===== config.mk =====
export PLATFORM = ihp-sg13g2
export DESIGN_NAME = seven_seg_scan
export DESIGN_NICKNAME = d
export VERILOG_FILES = /design/src/rtl/seven_seg_pkg.sv /design/src/rtl/seven_seg_scan_bcd.sv /design/src/rtl/seven_seg_scan.sv
export SDC_FILE = /design/constraint.sdc
export NUM_CORES = 1
export LEC_CHECK = 0
export BUFFER_PORTS_ARGS = -buffer_cell sg13g2_buf_2
export CAP_MARGIN = 25
export CORE_ASPECT_RATIO = 2
export CORE_MARGIN = 20
export CORE_UTILIZATION = 30
export CTS_CLUSTER_SIZE = 5
export DETAILED_ROUTE_END_ITERATION = 16
export GPL_ROUTABILITY_DRIVEN = 1
export PLACE_DENSITY = 0.43
export SETUP_SLACK_MARGIN = 0.5
export SYNTH_ARGS = -nofsm -noshare
export SYNTH_HDL_FRONTEND = slang
export SYNTH_SLANG_ARGS = --single-unit
export TNS_END_PERCENT = 50

===== constraint.sdc =====
create_clock -name clk -period 3 [get_ports clk]
set_input_delay 0.15 -clock clk [delete_from_list [all_inputs] [get_ports clk]]
set_output_delay 0.15 -clock clk [all_outputs]
set_load 0.005 [all_outputs]

===== src/rtl/seven_seg_pkg.sv =====
// rtl/seven_seg_pkg.sv - shared segment type and BCD glyph constants
// Purpose: segment vector type plus the active-high glyphs for BCD 0-9 and blank.
// Bit order of seg_t is {g,f,e,d,c,b,a}.
package seven_seg_pkg;

  typedef logic [6:0] seg_t;

  localparam seg_t SEG_0     = 7'h3F;
  localparam seg_t SEG_1     = 7'h06;
  localparam seg_t SEG_2     = 7'h5B;
  localparam seg_t SEG_3     = 7'h4F;
  localparam seg_t SEG_4     = 7'h66;
  localparam seg_t SEG_5     = 7'h6D;
  localparam seg_t SEG_6     = 7'h7D;
  localparam seg_t SEG_7     = 7'h07;
  localparam seg_t SEG_8     = 7'h7F;
  localparam seg_t SEG_9     = 7'h6F;
  localparam seg_t SEG_BLANK = 7'h00;

endpackage


===== src/rtl/seven_seg_scan_bcd.sv =====
// rtl/seven_seg_scan_bcd.sv - combinational BCD to seven-segment decoder
// Purpose: maps one BCD nibble to its segment glyph; codes 10-15 are blank.
// Ports:
//   i_bcd  in  4  BCD code
//   o_seg  out 7  active-high segments {g,f,e,d,c,b,a}
module bcd_to_7seg
  import seven_seg_pkg::*;
(
  input  logic [3:0] i_bcd,
  output seg_t       o_seg
);

  always_comb begin
    o_seg = SEG_BLANK;
    case (i_bcd)
      4'd0: o_seg = SEG_0;
      4'd1: o_seg = SEG_1;
      4'd2: o_seg = SEG_2;
      4'd3: o_seg = SEG_3;
      4'd4: o_seg = SEG_4;
      4'd5: o_seg = SEG_5;
      4'd6: o_seg = SEG_6;
      4'd7: o_seg = SEG_7;
      4'd8: o_seg = SEG_8;
      4'd9: o_seg = SEG_9;
      default: o_seg = SEG_BLANK;
    endcase
  end

endmodule


===== src/rtl/seven_seg_scan.sv =====
// rtl/seven_seg_scan.sv - multiplexed seven-segment display scanner
// Purpose: time-multiplexes DIGIT_COUNT BCD digits onto one segment bus, with a
// shadow/pending scheme so new values only appear at frame boundaries.
// Optional feature: define SEVEN_SEG_LZ_BLANK_EN to blank leading zeros.
// Ports:
//   clk       in   1               clock
//   rst       in   1               synchronous active-high reset
//   load      in   1               strobe, captures digits
//   digits    in   DIGIT_COUNT*4   packed BCD, index 0 least significant
//   anode     out  DIGIT_COUNT     one-hot digit enable
//   segments  out  7               active-high segments {g,f,e,d,c,b,a}
//   frame     out  1               pulse on the cycle the scan index returns to 0
module seven_seg_scan
  import seven_seg_pkg::*;
#(
  parameter int DIGIT_COUNT = 4,
  parameter int PRESCALE    = 1000
) (
  input  logic                        clk,
  input  logic                        rst,
  input  logic                        load,
  input  logic [DIGIT_COUNT-1:0][3:0] digits,
  output logic [DIGIT_COUNT-1:0]      anode,
  output seg_t                        segments,
  output logic                        frame
);

  localparam int PW = $clog2(PRESCALE);
  localparam int IW = (DIGIT_COUNT > 1) ? $clog2(DIGIT_COUNT) : 1;

  logic [PW-1:0]                 r_presc;
  logic [IW-1:0]                 r_idx;
  logic [DIGIT_COUNT-1:0][3:0]   r_shadow;
  logic [DIGIT_COUNT-1:0][3:0]   r_disp;
  logic                          r_pending;
  logic [DIGIT_COUNT-1:0]        r_anode;
  seg_t                          r_segments;
  logic                          r_frame;

  logic                          w_tc;
  logic                          w_wrap;
  logic [IW-1:0]                 w_idx_next;
  logic [DIGIT_COUNT-1:0][3:0]   w_disp_next;
  logic [3:0]                    w_sel_digit;
  seg_t                          w_dec_seg;
  logic                          w_blank;

  assign w_tc   = (r_presc == PW'(PRESCALE - 1));
  assign w_wrap = w_tc && (r_idx == IW'(DIGIT_COUNT - 1));

  always_comb begin
    w_idx_next = r_idx;
    if (w_tc) begin
      w_idx_next = (r_idx == IW'(DIGIT_COUNT - 1)) ? '0 : r_idx + 1'b1;
    end
  end

  // A load landing on the wrap edge bypasses the shadow so it shows this frame.
  always_comb begin
    w_disp_next = r_disp;
    if (w_wrap && load) begin
      w_disp_next = digits;
    end else if (w_wrap && r_pending) begin
      w_disp_next = r_shadow;
    end
  end

  // Decode the digit that will be lit after this edge, so anode and segments
  // are registered together.
  assign w_sel_digit = w_disp_next[w_idx_next];

  bcd_to_7seg u_dec (
    .i_bcd (w_sel_digit),
    .o_seg (w_dec_seg)
  );

`ifdef SEVEN_SEG_LZ_BLANK_EN
  // Blank when this digit and everything above it is zero; digit 0 always shows.
  logic w_upper_zero;
  always_comb begin
    w_upper_zero = 1'b1;
    for (int j = 0; j < DIGIT_COUNT; j++) begin
      if ((j >= int'(w_idx_next)) && (w_disp_next[j] != 4'd0)) begin
        w_upper_zero = 1'b0;
      end
    end
    w_blank = (w_idx_next != '0) && w_upper_zero;
  end
`else
  assign w_blank = 1'b0;
`endif

  always_ff @(posedge clk) begin
    if (rst) begin
      r_presc    <= '0;
      r_idx      <= '0;
      r_shadow   <= '0;
      r_disp     <= '0;
      r_pending  <= 1'b0;
      r_anode    <= DIGIT_COUNT'(1);
      r_segments <= SEG_0;
      r_frame    <= 1'b0;
    end else begin
      r_presc   <= w_tc ? '0 : r_presc + 1'b1;
      r_idx     <= w_idx_next;
      r_disp    <= w_disp_next;
      r_frame   <= w_wrap;
      // Every wrap either commits or finds nothing pending, so it always clears.
      r_pending <= w_wrap ? 1'b0 : (r_pending | load);
      if (load) begin
        r_shadow <= digits;
      end
      if (w_tc) begin
        r_anode    <= DIGIT_COUNT'(1) << w_idx_next;
        r_segments <= w_blank ? SEG_BLANK : w_dec_seg;
      end
    end
  end

  assign anode    = r_anode;
  assign segments = r_segments;
  assign frame    = r_frame;

endmodule


==> results of run 1 <==
-- layout make-up --
class                           count  area, µm²
Multi-Input combinational cell    287       2800
Clock buffer                       17        749
Timing Repair Buffer               62        506
Fill cell                        1267      11700
Sequential cell                    57       2790
Clock inverter                      7       38.1
Inverter                           17       94.3
Tie cell                           57        414
-- flip-flops by register name, indices dropped and copies added, names as in the netlist --
| signal | cells |
|---|---|
| anode | 4 |
| frame | 1 |
| r_disp | 16 |
| r_idx | 2 |
| r_pending | 1 |
| r_presc | 10 |
| r_shadow | 16 |
| segments | 7 |
-- per-layer routing --
layer / vias up / routed length [µm]
Metal5: - / 30
Metal4: 7 / 1250
Metal3: 100 / 5010
Metal2: 1355 / 7990
Metal1: 1562 / -
-- path summary, 6_finish.rpt --
path | end | slack (ns) | start
setup / recovery | segments[1] | 0.77 | r_presc[4]
hold / removal | r_shadow[5] | 0.04 | digits[5]
setup reg to reg | segments[1] | 0.77 | r_presc[4]
hold reg to reg | segments[6] | 0.29 | segments[6]
-- cell usage after synthesis, drive strengths merged (4+ instances only) --
library cell,number,area (µm²)
xor2,4,58.1
mux2,9,163
nor2,41,301
a21oi,42,381
nor4,10,131
nand2b,5,50.8
dfrbpq,57,2790
or2,5,45.4
a21o,8,102
and4,4,58.1
buf,26,209
nand2,55,403
o21ai,20,181
nor3,25,249
and2,7,63.5
nor2b,5,45.4
a221oi,8,116
inv,17,94.3
nand3,11,99.8
nand4,8,87.1
xnor2,7,102
-- kinds of logic after synthesis --
family	after synthesis	synth area share, %
buf+inv	43	5.13
flops	57	47.3
simple gates	186	28.2
mux	9	2.77
xor+xnor	11	2.70
compound gates	81	13.8
other cells	1	0.123
-- where the power goes --
part | switching [µW] | internal (µW)
registers | 7.65 | 1030
logic | 42.0 | 20.1
clock network | 301 | 803
-- per-stage QoR --
stage / cell area [µm²] / total power (µW)
after global routing: 7400 / 2280
after detailed placement: 6570 / 1110
final: 7400 / 2210
after global placement: 6570 / 1110
after CTS: 7360 / 2230
after floorplan: 6310 / 1080
-- critical path: cells and delay by family, from the launching register on --
kind	cells	cell delay, ns
AND/OR/NAND/NOR	4	1.23
AO/OA/AOI/OAI	4	0.51
flip-flops	1	0.20
XOR/XNOR	1	0.17
==> flow_results.xml, run 1 <==
<?xml version="1.0" encoding="UTF-8"?>
<metrics>
  <group name="layout">
    <metric name="final-instance-count-excl-fill" unit="">504</metric>
    <metric name="drive_gt1_share" unit="%">11.3</metric>
    <metric name="design.final.nets" unit="">518</metric>
    <metric name="synthToLayoutAreaGrowth" unit="%">25.3</metric>
    <metric name="post-route-util" unit="%">38.8</metric>
    <metric name="most_frequent_cells_in_the_layout" unit="">dfrbpq_1, tiehi, nand2_1</metric>
    <metric name="antenna-diode-count" unit="">0</metric>
  </group>
  <group name="yosys">
    <metric name="synthesis.area" unit="µm²">5900</metric>
    <metric name="synthesis.yosys.warnings" unit="">1</metric>
    <metric name="dominantRegCellSynth" unit="">dfrbpq_1</metric>
    <metric name="synth.ff_latch_count" unit="">57</metric>
    <metric name="syn-mean-instance-area" unit="µm²">15.2</metric>
    <metric name="syn-instance-count" unit="">388</metric>
    <metric name="yosysUniqueCellTypes" unit="">35</metric>
    <metric name="ys_seq_area_share" unit="%">47.3</metric>
  </group>
  <group name="sta">
    <metric name="grt_setup_unrepaired" unit="">no</metric>
    <metric name="timing.hold.ws" unit="ns">0.0413</metric>
    <metric name="actual_transition_at_the_worst_max_transition_pin" unit="ns">0.452</metric>
    <metric name="timing.max_slew.rel_slack" unit="%">82.0</metric>
    <metric name="finalWorstSetupSlack" unit="ns">0.769</metric>
    <metric name="maxSlewViolCount" unit="">0</metric>
    <metric name="finalSetupTns" unit="ns">0</metric>
    <metric name="number_of_max_fanout_violations_in_the_final_report" unit="">1</metric>
    <metric name="timing.final.setup_violations" unit="">0</metric>
    <metric name="clock.fmax" unit="GHz">0.448</metric>
    <metric name="crit_share_post_route" unit="%">74.4</metric>
    <metric name="hold_viol" unit="">0</metric>
    <metric name="timing.clock.skew" unit="ns">0.00755</metric>
    <metric name="period_minus_slack" unit="ns">2.23</metric>
  </group>
  <group name="global_route">
    <metric name="globalRoutemetal2Util" unit="%">17.3</metric>
    <metric name="track_usage" unit="%">6.15</metric>
    <metric name="antenna_found_initial" unit="">0</metric>
    <metric name="first_global_vias" unit="">3020</metric>
    <metric name="grtUsagemetal4" unit="%">0.967</metric>
    <metric name="maximum_number_of_pins_on_one_net_before_global_route_repair" unit="">17</metric>
    <metric name="globalRoute.totalOverflow" unit="">0</metric>
    <metric name="grt-busiest-layer" unit="">Metal2</metric>
    <metric name="grt_first_pass_wirelength" unit="µm">21500</metric>
    <metric name="metal3_capacity_usage_during_global_routing" unit="%">7.65</metric>
  </group>
  <group name="drt">
    <metric name="drc" unit="">0</metric>
    <metric name="route.final.wire_length" unit="µm">14300</metric>
    <metric name="routed-via-count" unit="">3024</metric>
    <metric name="drt_pass1_iterations" unit="">4</metric>
    <metric name="detail_route.iter0.violations" unit="">209</metric>
    <metric name="wl_per_cell" unit="µm">28.3</metric>
    <metric name="drt.antenna.violating_nets" unit="">0</metric>
    <metric name="avgViaCountPerCell" unit="">6.00</metric>
  </group>
  <group name="placement">
    <metric name="io_buffer_count" unit="">30</metric>
    <metric name="dp_hpwl" unit="µm">11500</metric>
    <metric name="gpl.final_weighted_congestion" unit="">0.478</metric>
    <metric name="pre_cts_ws" unit="ns">0.630</metric>
    <metric name="placedCellCount" unit="">475</metric>
  </group>
  <group name="floorplanning">
    <metric name="core" unit="µm²">19100</metric>
    <metric name="taps" unit="">0</metric>
    <metric name="fp-row-count" unit="">51</metric>
    <metric name="floorplan.die_area" unit="µm²">33200</metric>
    <metric name="ioPinCount" unit="">31</metric>
    <metric name="die_w" unit="µm">139</metric>
    <metric name="initial_utilization" unit="%">31.0</metric>
    <metric name="die_y" unit="µm">238</metric>
  </group>
  <group name="clock_tree">
    <metric name="clock-sinks" unit="">57</metric>
    <metric name="tritoncts" unit="">done</metric>
    <metric name="post-cts-setup-buffer-count" unit="">0</metric>
    <metric name="clk-insertion-delay-late" unit="ns">0.30</metric>
    <metric name="cts_buffer_depth" unit="">2</metric>
    <metric name="cts.hold.buffers_added" unit="">0</metric>
    <metric name="cts_resized" unit="">0</metric>
    <metric name="cts_made_buffers" unit="">17</metric>
    <metric name="clock-root-buffer" unit="">buf_8</metric>
    <metric name="cts.reportedPaths.clkPinSlew" unit="ns">0.03</metric>
    <metric name="cts-htree-levels" unit="">4</metric>
  </group>
  <group name="outcome">
    <metric name="outcome" unit="">complete, but fails checks</metric>
    <metric name="failing_checks" unit="">fanout limit</metric>
  </group>
  <group name="worst_setup_path">
    <metric name="cp_slowest_stage_delay" unit="ns">0.34</metric>
    <metric name="cp_data_arrival_time" unit="ns">2.40</metric>
    <metric name="timing.reg2reg.worst_path_depth" unit="">9</metric>
    <metric name="critical_path.max_fanout" unit="">8</metric>
    <metric name="endpoint_kind" unit="">register</metric>
    <metric name="critical_path_required" unit="ns">3.17</metric>
    <metric name="timing.setup.critical_path_class" unit="">reg2reg</metric>
    <metric name="slowest_stage" unit="">nand3b_1</metric>
    <metric name="critPathLaunchType" unit="">register</metric>
    <metric name="path_cells" unit="">nand3b_1, nor3_2, and4_1, a221oi_1, a22oi_1, nand4_1, xor2_1, a21o_1, a21oi_1</metric>
  </group>
  <group name="hold_path">
    <metric name="worst_hold_path.num_cells" unit="">3</metric>
    <metric name="hp-class" unit="">in2reg</metric>
  </group>
  <group name="power">
    <metric name="cellPowerDensity" unit="nW/µm²">299</metric>
    <metric name="worst_voltage_drop_across_the_vdd_grid" unit="mV">4.88</metric>
    <metric name="cellLeakagePower" unit="µW">0.752</metric>
  </group>
  <group name="flow_run">
    <metric name="maxCapViolations" unit="">0</metric>
  </group>
</metrics>
Note: power is estimated with default switching activity, not from simulation.
==> run 2: changes to the inputs <==
--- a/config.mk
+++ b/config.mk
@@ -13,7 +13,7 @@
 export CTS_CLUSTER_SIZE = 5
 export DETAILED_ROUTE_END_ITERATION = 16
 export GPL_ROUTABILITY_DRIVEN = 1
-export PLACE_DENSITY = 0.43
+export PLACE_DENSITY = 0.45
 export SETUP_SLACK_MARGIN = 0.5
 export SYNTH_ARGS = -nofsm -noshare
 export SYNTH_HDL_FRONTEND = slang
==> constraint.sdc (replaced) <==
create_clock -name clk -period 1.9 [get_ports clk]
set_input_delay 0.095 -clock clk [delete_from_list [all_inputs] [get_ports clk]]
set_output_delay 0.095 -clock clk [all_outputs]
set_load 0.005 [all_outputs]
==> run 2 against run 1 <==
Compared with the run above:
- the flow still finishes with violations (fanout limit)
- cell area up 16%
- clock skew is 0.0010 ns higher
- via count up 11%
- cell count rose by 19%
- clock power increased by 65%
- die area did not move
- wire length increased by 3.0%
- worst setup slack worse by 0.62 ns
- global-route usage is 0.23 points higher
- sequential power increased by 58%
- flip-flop and latch count did not move
- critical endpoint is now segments[3]
- largest power group unchanged
- highest routed layer unchanged
==> flow_results.xml, run 2 (synthesized netlist as in run 1, its figures left out) <==
<?xml version="1.0" encoding="UTF-8"?>
<metrics>
  <group name="outcome">
    <metric name="outcome" unit="">complete, but fails checks</metric>
    <metric name="failing_checks" unit="">fanout limit</metric>
  </group>
  <group name="drt">
    <metric name="drt_pass1_iterations" unit="">4</metric>
    <metric name="route.final.wire_length" unit="µm">14700</metric>
    <metric name="routed-via-count" unit="">3342</metric>
    <metric name="avgViaCountPerCell" unit="">5.58</metric>
    <metric name="detail_route.iter0.violations" unit="">196</metric>
    <metric name="drt.antenna.violating_nets" unit="">0</metric>
    <metric name="drc" unit="">0</metric>
    <metric name="wl_per_cell" unit="µm">24.6</metric>
  </group>
  <group name="clock_tree">
    <metric name="tritoncts" unit="">done</metric>
    <metric name="cts-htree-levels" unit="">4</metric>
    <metric name="cts_made_buffers" unit="">17</metric>
    <metric name="clock-sinks" unit="">57</metric>
    <metric name="clock-root-buffer" unit="">buf_8</metric>
    <metric name="cts_buffer_depth" unit="">2</metric>
    <metric name="cts.reportedPaths.clkPinSlew" unit="ns">0.03</metric>
    <metric name="clk-insertion-delay-late" unit="ns">0.29</metric>
  </group>
  <group name="placement">
    <metric name="gpl.final_weighted_congestion" unit="">0.481</metric>
    <metric name="io_buffer_count" unit="">30</metric>
    <metric name="dp_hpwl" unit="µm">11100</metric>
  </group>
  <group name="floorplanning">
    <metric name="fp-row-count" unit="">51</metric>
    <metric name="ioPinCount" unit="">31</metric>
    <metric name="die_y" unit="µm">238</metric>
    <metric name="floorplan.die_area" unit="µm²">33200</metric>
    <metric name="core" unit="µm²">19100</metric>
    <metric name="initial_utilization" unit="%">31.0</metric>
    <metric name="taps" unit="">0</metric>
    <metric name="die_w" unit="µm">139</metric>
  </group>
  <group name="sta">
    <metric name="timing.max_slew.rel_slack" unit="%">89.5</metric>
    <metric name="maxSlewViolCount" unit="">0</metric>
    <metric name="grt_setup_unrepaired" unit="">yes</metric>
    <metric name="timing.hold.ws" unit="ns">0.0501</metric>
    <metric name="clock.fmax" unit="GHz">0.570</metric>
    <metric name="timing.final.setup_violations" unit="">0</metric>
    <metric name="timing.clock.skew" unit="ns">0.00857</metric>
    <metric name="crit_share_post_route" unit="%">92.3</metric>
    <metric name="hold_viol" unit="">0</metric>
    <metric name="number_of_max_fanout_violations_in_the_final_report" unit="">1</metric>
    <metric name="period_minus_slack" unit="ns">1.75</metric>
    <metric name="actual_transition_at_the_worst_max_transition_pin" unit="ns">0.264</metric>
  </group>
  <group name="global_route">
    <metric name="maximum_number_of_pins_on_one_net_before_global_route_repair" unit="">17</metric>
    <metric name="grt_first_pass_wirelength" unit="µm">22800</metric>
    <metric name="antenna_found_initial" unit="">0</metric>
    <metric name="first_global_vias" unit="">3395</metric>
    <metric name="globalRoute.totalOverflow" unit="">0</metric>
    <metric name="track_usage" unit="%">6.38</metric>
  </group>
  <group name="power">
    <metric name="internal_power" unit="µW">3000</metric>
    <metric name="power_frac_comb" unit="%">3.6</metric>
    <metric name="cellLeakagePower" unit="µW">0.696</metric>
    <metric name="share_clk_of_total_power" unit="%">50.5</metric>
    <metric name="cellPowerDensity" unit="nW/µm²">418</metric>
    <metric name="worst_voltage_drop_across_the_vdd_grid" unit="mV">3.55</metric>
    <metric name="swShare" unit="%">16.0</metric>
    <metric name="seqPwrFrac" unit="%">45.9</metric>
    <metric name="power_switching" unit="µW">572</metric>
    <metric name="total_power" unit="µW">3570</metric>
  </group>
  <group name="hold_path">
    <metric name="hp-class" unit="">in2reg</metric>
  </group>
  <group name="layout">
    <metric name="antenna-diode-count" unit="">0</metric>
    <metric name="most_frequent_cells_in_the_layout" unit="">buf_1, tiehi, nand2_1</metric>
    <metric name="synthToLayoutAreaGrowth" unit="%">44.9</metric>
    <metric name="biggestRegsByFlops" unit="">r_disp: 16 flops, r_shadow: 16 flops, r_presc: 10 flops</metric>
    <metric name="post-route-util" unit="%">44.9</metric>
    <metric name="design.final.nets" unit="">605</metric>
    <metric name="drive_gt1_share" unit="%">19.2</metric>
    <metric name="final.fill_count" unit="">1227</metric>
    <metric name="layout.cells.most_common" unit="">buf_1</metric>
  </group>
  <group name="worst_setup_path">
    <metric name="endpoint_kind" unit="">register</metric>
    <metric name="critical_path.max_fanout" unit="">6</metric>
    <metric name="critPathLaunchType" unit="">register</metric>
    <metric name="critical_path_required" unit="ns">2.06</metric>
    <metric name="cp_data_arrival_time" unit="ns">1.92</metric>
    <metric name="timing.setup.critical_path_class" unit="">reg2reg</metric>
  </group>
  <group name="flow_run">
    <metric name="maxCapViolations" unit="">0</metric>
  </group>
</metrics>
==> run 2: per-stage QoR <==
| step | area, µm² | TNS, ns | setup WS (ns) | std cells |
|---|---|---|---|---|
| 6_report | 8560 | 0 | 0.145 | 599 |
| 5_1_grt | 8560 | 0 | 0.0284 | 599 |
| 4_1_cts | 8210 | 0 | 0.167 | 580 |
| 3_5_place_dp | 6800 | -0.700 | -0.146 | 504 |
| 3_3_place_gp | 6800 | -0.944 | -0.176 | 504 |
| 2_1_floorplan | 6320 | 0 | 0.227 | 444 |
==> run 2: final cells by class <==
type                    instances  area [µm²]  area share [%]
clock buffers                  25         807            9.44
inverters                      17        96.2            1.12
multi-input cells             287        2910            34.0
tie cells                      57         414            4.83
flip-flops and latches         57        2810            32.8
repair buffers                149        1480            17.3
clock inverters                 7        38.1           0.445
==> run 2: power groups by stage <==
stage | Combinational (µW) | Clock, µW | Sequential, µW
6_report | 127 | 1810 | 1640
5_1_grt | 144 | 1910 | 1640
4_1_cts | 124 | 1850 | 1640
3_5_place_dp | 101 | 0 | 1660
3_3_place_gp | 101 | 0 | 1650
2_1_floorplan | 59.7 | 0 | 1650
==> run 2: worst paths after layout <==
check | start | end | slack (ns) | cells past startpoint
setup / recovery | r_presc[4] | segments[3] | 0.15 | 12
hold / removal | load | r_shadow[1] | 0.05 | 3
setup reg to reg | r_presc[4] | segments[3] | 0.15 | 12
hold reg to reg | anode[1] | anode[1] | 0.29 | 2
==> run 2: repair_timing <==
item,in CTS,in global routing
pin swaps,16,29
setup buffers,29,17
hold endpoints to repair,22,2
resized for setup,21,28
setup endpoints to repair,17,21
hold buffers,15,2
==> run 2: metal layers <==
layer	GRT usage, %	vias up	wire length, µm
Metal2	17.8	1456	8460
Metal4	1.37	4	1270
Metal1	-	1752	-
Metal3	7.72	130	4950
Metal5	0	-	31
==> run 2: worst max-delay path, stage by stage (launching register included) <==
cell	delay, ns
dfrbpq_1	0.17
buf_2	0.08
nand2b_1	0.11
buf_8	0.10
nor4_2	0.18
and2_2	0.17
a21o_1	0.12
o21ai_1	0.09
or4_1	0.19
buf_8	0.10
and2_1	0.08
mux2_1	0.13
o21ai_1	0.09
==> run 3: changes to the inputs <==
--- a/config.mk
+++ b/config.mk
@@ -5,6 +5,7 @@
 export SDC_FILE = /design/constraint.sdc
 export NUM_CORES = 1
 export LEC_CHECK = 0
+export ABC_AREA = 1
 export BUFFER_PORTS_ARGS = -buffer_cell sg13g2_buf_2
 export CAP_MARGIN = 25
 export CORE_ASPECT_RATIO = 2
==> constraint.sdc (replaced) <==
create_clock -name clk -period 1.5 [get_ports clk]
set_input_delay 0.075 -clock clk [delete_from_list [all_inputs] [get_ports clk]]
set_output_delay 0.075 -clock clk [all_outputs]
set_load 0.005 [all_outputs]
==> run 3 against run 2 <==
Compared with the run above:
- via count fell by 9.9%
- synthesized cell count down 0.52%
- flip-flop and latch count did not move
- sequential power up 27%
- the run ends with fanout limit, setup timing unresolved
- worst hold slack improved by 0.018 ns
- cell area is 1.2% higher
- largest cell class is now registers
- clock skew is 0.0020 ns lower
- first-iteration DRC count down 59%
==> flow_results.xml, run 3 <==
<?xml version="1.0" encoding="UTF-8"?>
<metrics>
  <group name="sta">
    <metric name="hold_viol" unit="">0</metric>
    <metric name="maxSlewViolCount" unit="">0</metric>
    <metric name="grt_setup_unrepaired" unit="">yes</metric>
    <metric name="finalWorstSetupSlack" unit="ns">-0.182</metric>
    <metric name="actual_transition_at_the_worst_max_transition_pin" unit="ns">0.231</metric>
    <metric name="clock.fmax" unit="GHz">0.595</metric>
    <metric name="period_minus_slack" unit="ns">1.68</metric>
    <metric name="timing.clock.skew" unit="ns">0.00654</metric>
    <metric name="timing.final.setup_violations" unit="">7</metric>
    <metric name="timing.max_slew.rel_slack" unit="%">90.8</metric>
    <metric name="number_of_max_fanout_violations_in_the_final_report" unit="">1</metric>
    <metric name="crit_share_post_route" unit="%">112</metric>
    <metric name="finalSetupTns" unit="ns">-1.16</metric>
  </group>
  <group name="yosys">
    <metric name="yosys.cell_count.top_type" unit="">nand2_1</metric>
    <metric name="fraction_of_the_mapped_netlist_area_in_compound_gates" unit="%">8.45</metric>
    <metric name="dominantRegCellSynth" unit="">dfrbpq_1</metric>
    <metric name="synth-simple-area-share" unit="%">32.8</metric>
    <metric name="muxShareOfSynthArea" unit="%">0</metric>
    <metric name="synth_comb_area_leader" unit="">simple AND/OR/NAND/NOR gates</metric>
    <metric name="syn-instance-count" unit="">386</metric>
    <metric name="syn-mean-instance-area" unit="µm²">14.2</metric>
    <metric name="yosys-top-cells-area" unit="">dfrbpq_1, nand2_1, nor2_1</metric>
    <metric name="netlist.area_leader.share" unit="%">51.0</metric>
    <metric name="synthesis.yosys.warnings" unit="">1</metric>
    <metric name="yosysTopAreaCell" unit="">dfrbpq_1</metric>
    <metric name="synth_commonest_cells" unit="">nand2_1, dfrbpq_1, inv_1</metric>
    <metric name="yosys.area_share.xor_xnor" unit="%">0</metric>
    <metric name="ys_seq_area_share" unit="%">51.0</metric>
    <metric name="yosysUniqueCellTypes" unit="">24</metric>
    <metric name="synthesis.area" unit="µm²">5470</metric>
    <metric name="synth.ff_latch_count" unit="">57</metric>
  </group>
  <group name="worst_setup_path">
    <metric name="endpoint_kind" unit="">register</metric>
    <metric name="critical_path.top_delay_family" unit="">simple AND/OR/NAND/NOR gates</metric>
    <metric name="timing.critical_path.buf_inv" unit="">3</metric>
    <metric name="critical_path_required" unit="ns">1.68</metric>
    <metric name="critPathLaunchType" unit="">register</metric>
    <metric name="cp_slowest_stage_delay" unit="ns">0.19</metric>
    <metric name="critical_path_cell_count" unit="">20</metric>
    <metric name="timing.reg2reg.worst_path_depth" unit="">20</metric>
    <metric name="timing.setup.critical_path_class" unit="">reg2reg</metric>
    <metric name="slowest_stage" unit="">dfrbpq_2</metric>
    <metric name="worst_path_most_repeated_cell" unit="">nand2_2</metric>
    <metric name="cp_data_arrival_time" unit="ns">1.86</metric>
    <metric name="path_cells" unit="">nand2_2, nor2b_2, nand2_2, nor2_2, nand2_2, buf_2, nor2_2, buf_8, buf_1, nand2_2, nand3_1, nand3_1, nand2_2, nor2_2, nand2_2, nand2_2, nor2b_2, nand2_2, nand2_2, nand2_1</metric>
    <metric name="critical_path.max_fanout" unit="">7</metric>
  </group>
  <group name="drt">
    <metric name="route.final.wire_length" unit="µm">12000</metric>
    <metric name="drt.antenna.violating_nets" unit="">0</metric>
    <metric name="routed-via-count" unit="">3011</metric>
    <metric name="drc" unit="">0</metric>
    <metric name="wl_per_cell" unit="µm">19.4</metric>
    <metric name="drt_pass1_iterations" unit="">4</metric>
    <metric name="detail_route.iter0.violations" unit="">81</metric>
    <metric name="avgViaCountPerCell" unit="">4.86</metric>
  </group>
  <group name="global_route">
    <metric name="maximum_number_of_pins_on_one_net_before_global_route_repair" unit="">17</metric>
    <metric name="track_usage" unit="%">5.72</metric>
    <metric name="antenna_found_initial" unit="">0</metric>
    <metric name="first_global_vias" unit="">3160</metric>
    <metric name="globalRoute.totalOverflow" unit="">0</metric>
    <metric name="grt_first_pass_wirelength" unit="µm">19400</metric>
  </group>
  <group name="clock_tree">
    <metric name="cts-htree-levels" unit="">4</metric>
    <metric name="clk-insertion-delay-late" unit="ns">0.30</metric>
    <metric name="cts.reportedPaths.clkPinSlew" unit="ns">0.03</metric>
    <metric name="clock-sinks" unit="">57</metric>
    <metric name="cts_made_buffers" unit="">17</metric>
    <metric name="clock-root-buffer" unit="">buf_8</metric>
    <metric name="cts_buffer_depth" unit="">2</metric>
    <metric name="tritoncts" unit="">done</metric>
  </group>
  <group name="power">
    <metric name="worst_voltage_drop_across_the_vdd_grid" unit="mV">10.0</metric>
    <metric name="total_power" unit="µW">4430</metric>
    <metric name="cellPowerDensity" unit="nW/µm²">512</metric>
    <metric name="cellLeakagePower" unit="µW">0.613</metric>
  </group>
  <group name="layout">
    <metric name="final-instance-count-excl-fill" unit="">620</metric>
    <metric name="most_frequent_cells_in_the_layout" unit="">buf_1, tiehi, nand2_1</metric>
    <metric name="biggestRegsByFlops" unit="">r_disp: 16 flops, r_shadow: 16 flops, r_presc: 10 flops</metric>
    <metric name="design.final.nets" unit="">634</metric>
    <metric name="multi_input_comb_area" unit="µm²">2540</metric>
    <metric name="antenna-diode-count" unit="">0</metric>
    <metric name="post-route-util" unit="%">49.2</metric>
    <metric name="sequential_cell_area" unit="µm²">2800</metric>
    <metric name="layout.cells.most_common" unit="">buf_1</metric>
    <metric name="synthToLayoutAreaGrowth" unit="%">58.2</metric>
    <metric name="final.fill_count" unit="">1093</metric>
    <metric name="drive_gt1_share" unit="%">27.3</metric>
  </group>
  <group name="floorplanning">
    <metric name="die_y" unit="µm">231</metric>
    <metric name="initial_utilization" unit="%">31.1</metric>
    <metric name="taps" unit="">0</metric>
    <metric name="fp-row-count" unit="">49</metric>
    <metric name="floorplan.die_area" unit="µm²">31300</metric>
    <metric name="core" unit="µm²">17600</metric>
    <metric name="ioPinCount" unit="">31</metric>
    <metric name="die_w" unit="µm">136</metric>
  </group>
  <group name="placement">
    <metric name="dp_hpwl" unit="µm">9290</metric>
    <metric name="io_buffer_count" unit="">30</metric>
    <metric name="placedCellCount" unit="">545</metric>
    <metric name="gpl.final_weighted_congestion" unit="">0.495</metric>
  </group>
  <group name="outcome">
    <metric name="failing_checks" unit="">fanout limit, setup timing</metric>
    <metric name="outcome" unit="">complete, but fails checks</metric>
  </group>
  <group name="flow_run">
    <metric name="maxCapViolations" unit="">0</metric>
  </group>
  <group name="hold_path">
    <metric name="worst_hold_path.num_cells" unit="">4</metric>
    <metric name="hp-class" unit="">in2reg</metric>
  </group>
</metrics>
-- run 3: cell count changes in the layout (fill, tap and decap cells not counted), sizes merged, moves of 8 or more --
cell	previous run	this run
nand2	55	96
inv	24	54
nand3	11	33
a21oi	42	28
nor2	41	53
nor3	25	14
buf	157	167
nor4	10	0
mux2	9	0
a221oi	8	0
-- run 3: power breakdown --
part / switching, µW / internal, µW
logic: 74.1 / 65.3
clock network: 600 / 1610
registers: 15.0 / 2070
-- run 3: what timing repair did --
| action | CTS | global route |
|---|---|---|
| hold buffers | 19 | 0 |
| endpoints found under the hold margin | 18 | 0 |
| pin swaps | 24 | 35 |
| setup buffers | 16 | 16 |
| gates resized for setup | 71 | 33 |
| setup endpoints to repair | 39 | 40 |
-- run 3: worst register-to-register path: stages, from the launching register on --
cell      delay, ns
dfrbpq_2       0.19
nand2_2        0.06
nor2b_2        0.07
nand2_2        0.07
nor2_2         0.10
nand2_2        0.07
buf_2          0.09
nor2_2         0.09
buf_8          0.11
buf_1          0.08
nand2_2        0.04
nand3_1        0.05
nand3_1        0.09
nand2_2        0.05
nor2_2         0.07
nand2_2        0.06
nand2_2        0.05
nor2b_2        0.08
nand2_2        0.06
nand2_2        0.04
nand2_1        0.04
-- run 3: final cells by class --
| type | count | share of cell area, % |
|---|---|---|
| clock inverter | 7 | 0.440 |
| sequential | 57 | 32.3 |
| multi-input combinational | 266 | 29.3 |
| inverter | 47 | 3.44 |
| clock buffer | 17 | 8.66 |
| tie | 57 | 4.78 |
| timing repair buffer | 169 | 21.1 |
-- run 3: per-stage QoR --
| step | instance area, µm² | hold WS, ns | setup WS (ns) |
|---|---|---|---|
| final | 8660 | 0.0682 | -0.182 |
| after detailed placement | 6720 | 0.259 | -0.431 |
| after global placement | 6720 | 0.263 | -0.384 |
| after CTS | 8360 | 0.0551 | -0.217 |
| after global routing | 8660 | 0.0714 | -0.333 |
| after floorplan | 5900 | 0.179 | -0.0774 |
-- run 3: logic make-up after synthesis --
logic type | Yosys count
AOI/OAI and AO/OA | 50
buffers and inverters | 62
DFF | 57
other | 1
and+or+nand+nor | 216
-- run 3: worst paths after layout --
check	slack, ns	to	start
hold reg to reg	0.29	anode[3]	anode[3]
setup / recovery	-0.18	segments[0]	r_presc[1]
setup reg to reg	-0.18	segments[0]	r_presc[1]
hold / removal	0.07	r_disp[10]	digits[10]
-- run 3: metal layers --
| layer | GRT usage [%] | up-vias | wire (µm) |
|---|---|---|---|
| Metal1 | - | 1704 | - |
| Metal3 | 8.14 | 49 | 4510 |
| Metal4 | 0.246 | 0 | 330 |
| Metal5 | 0 | - | 0 |
| Metal2 | 15.2 | 1258 | 7210 |
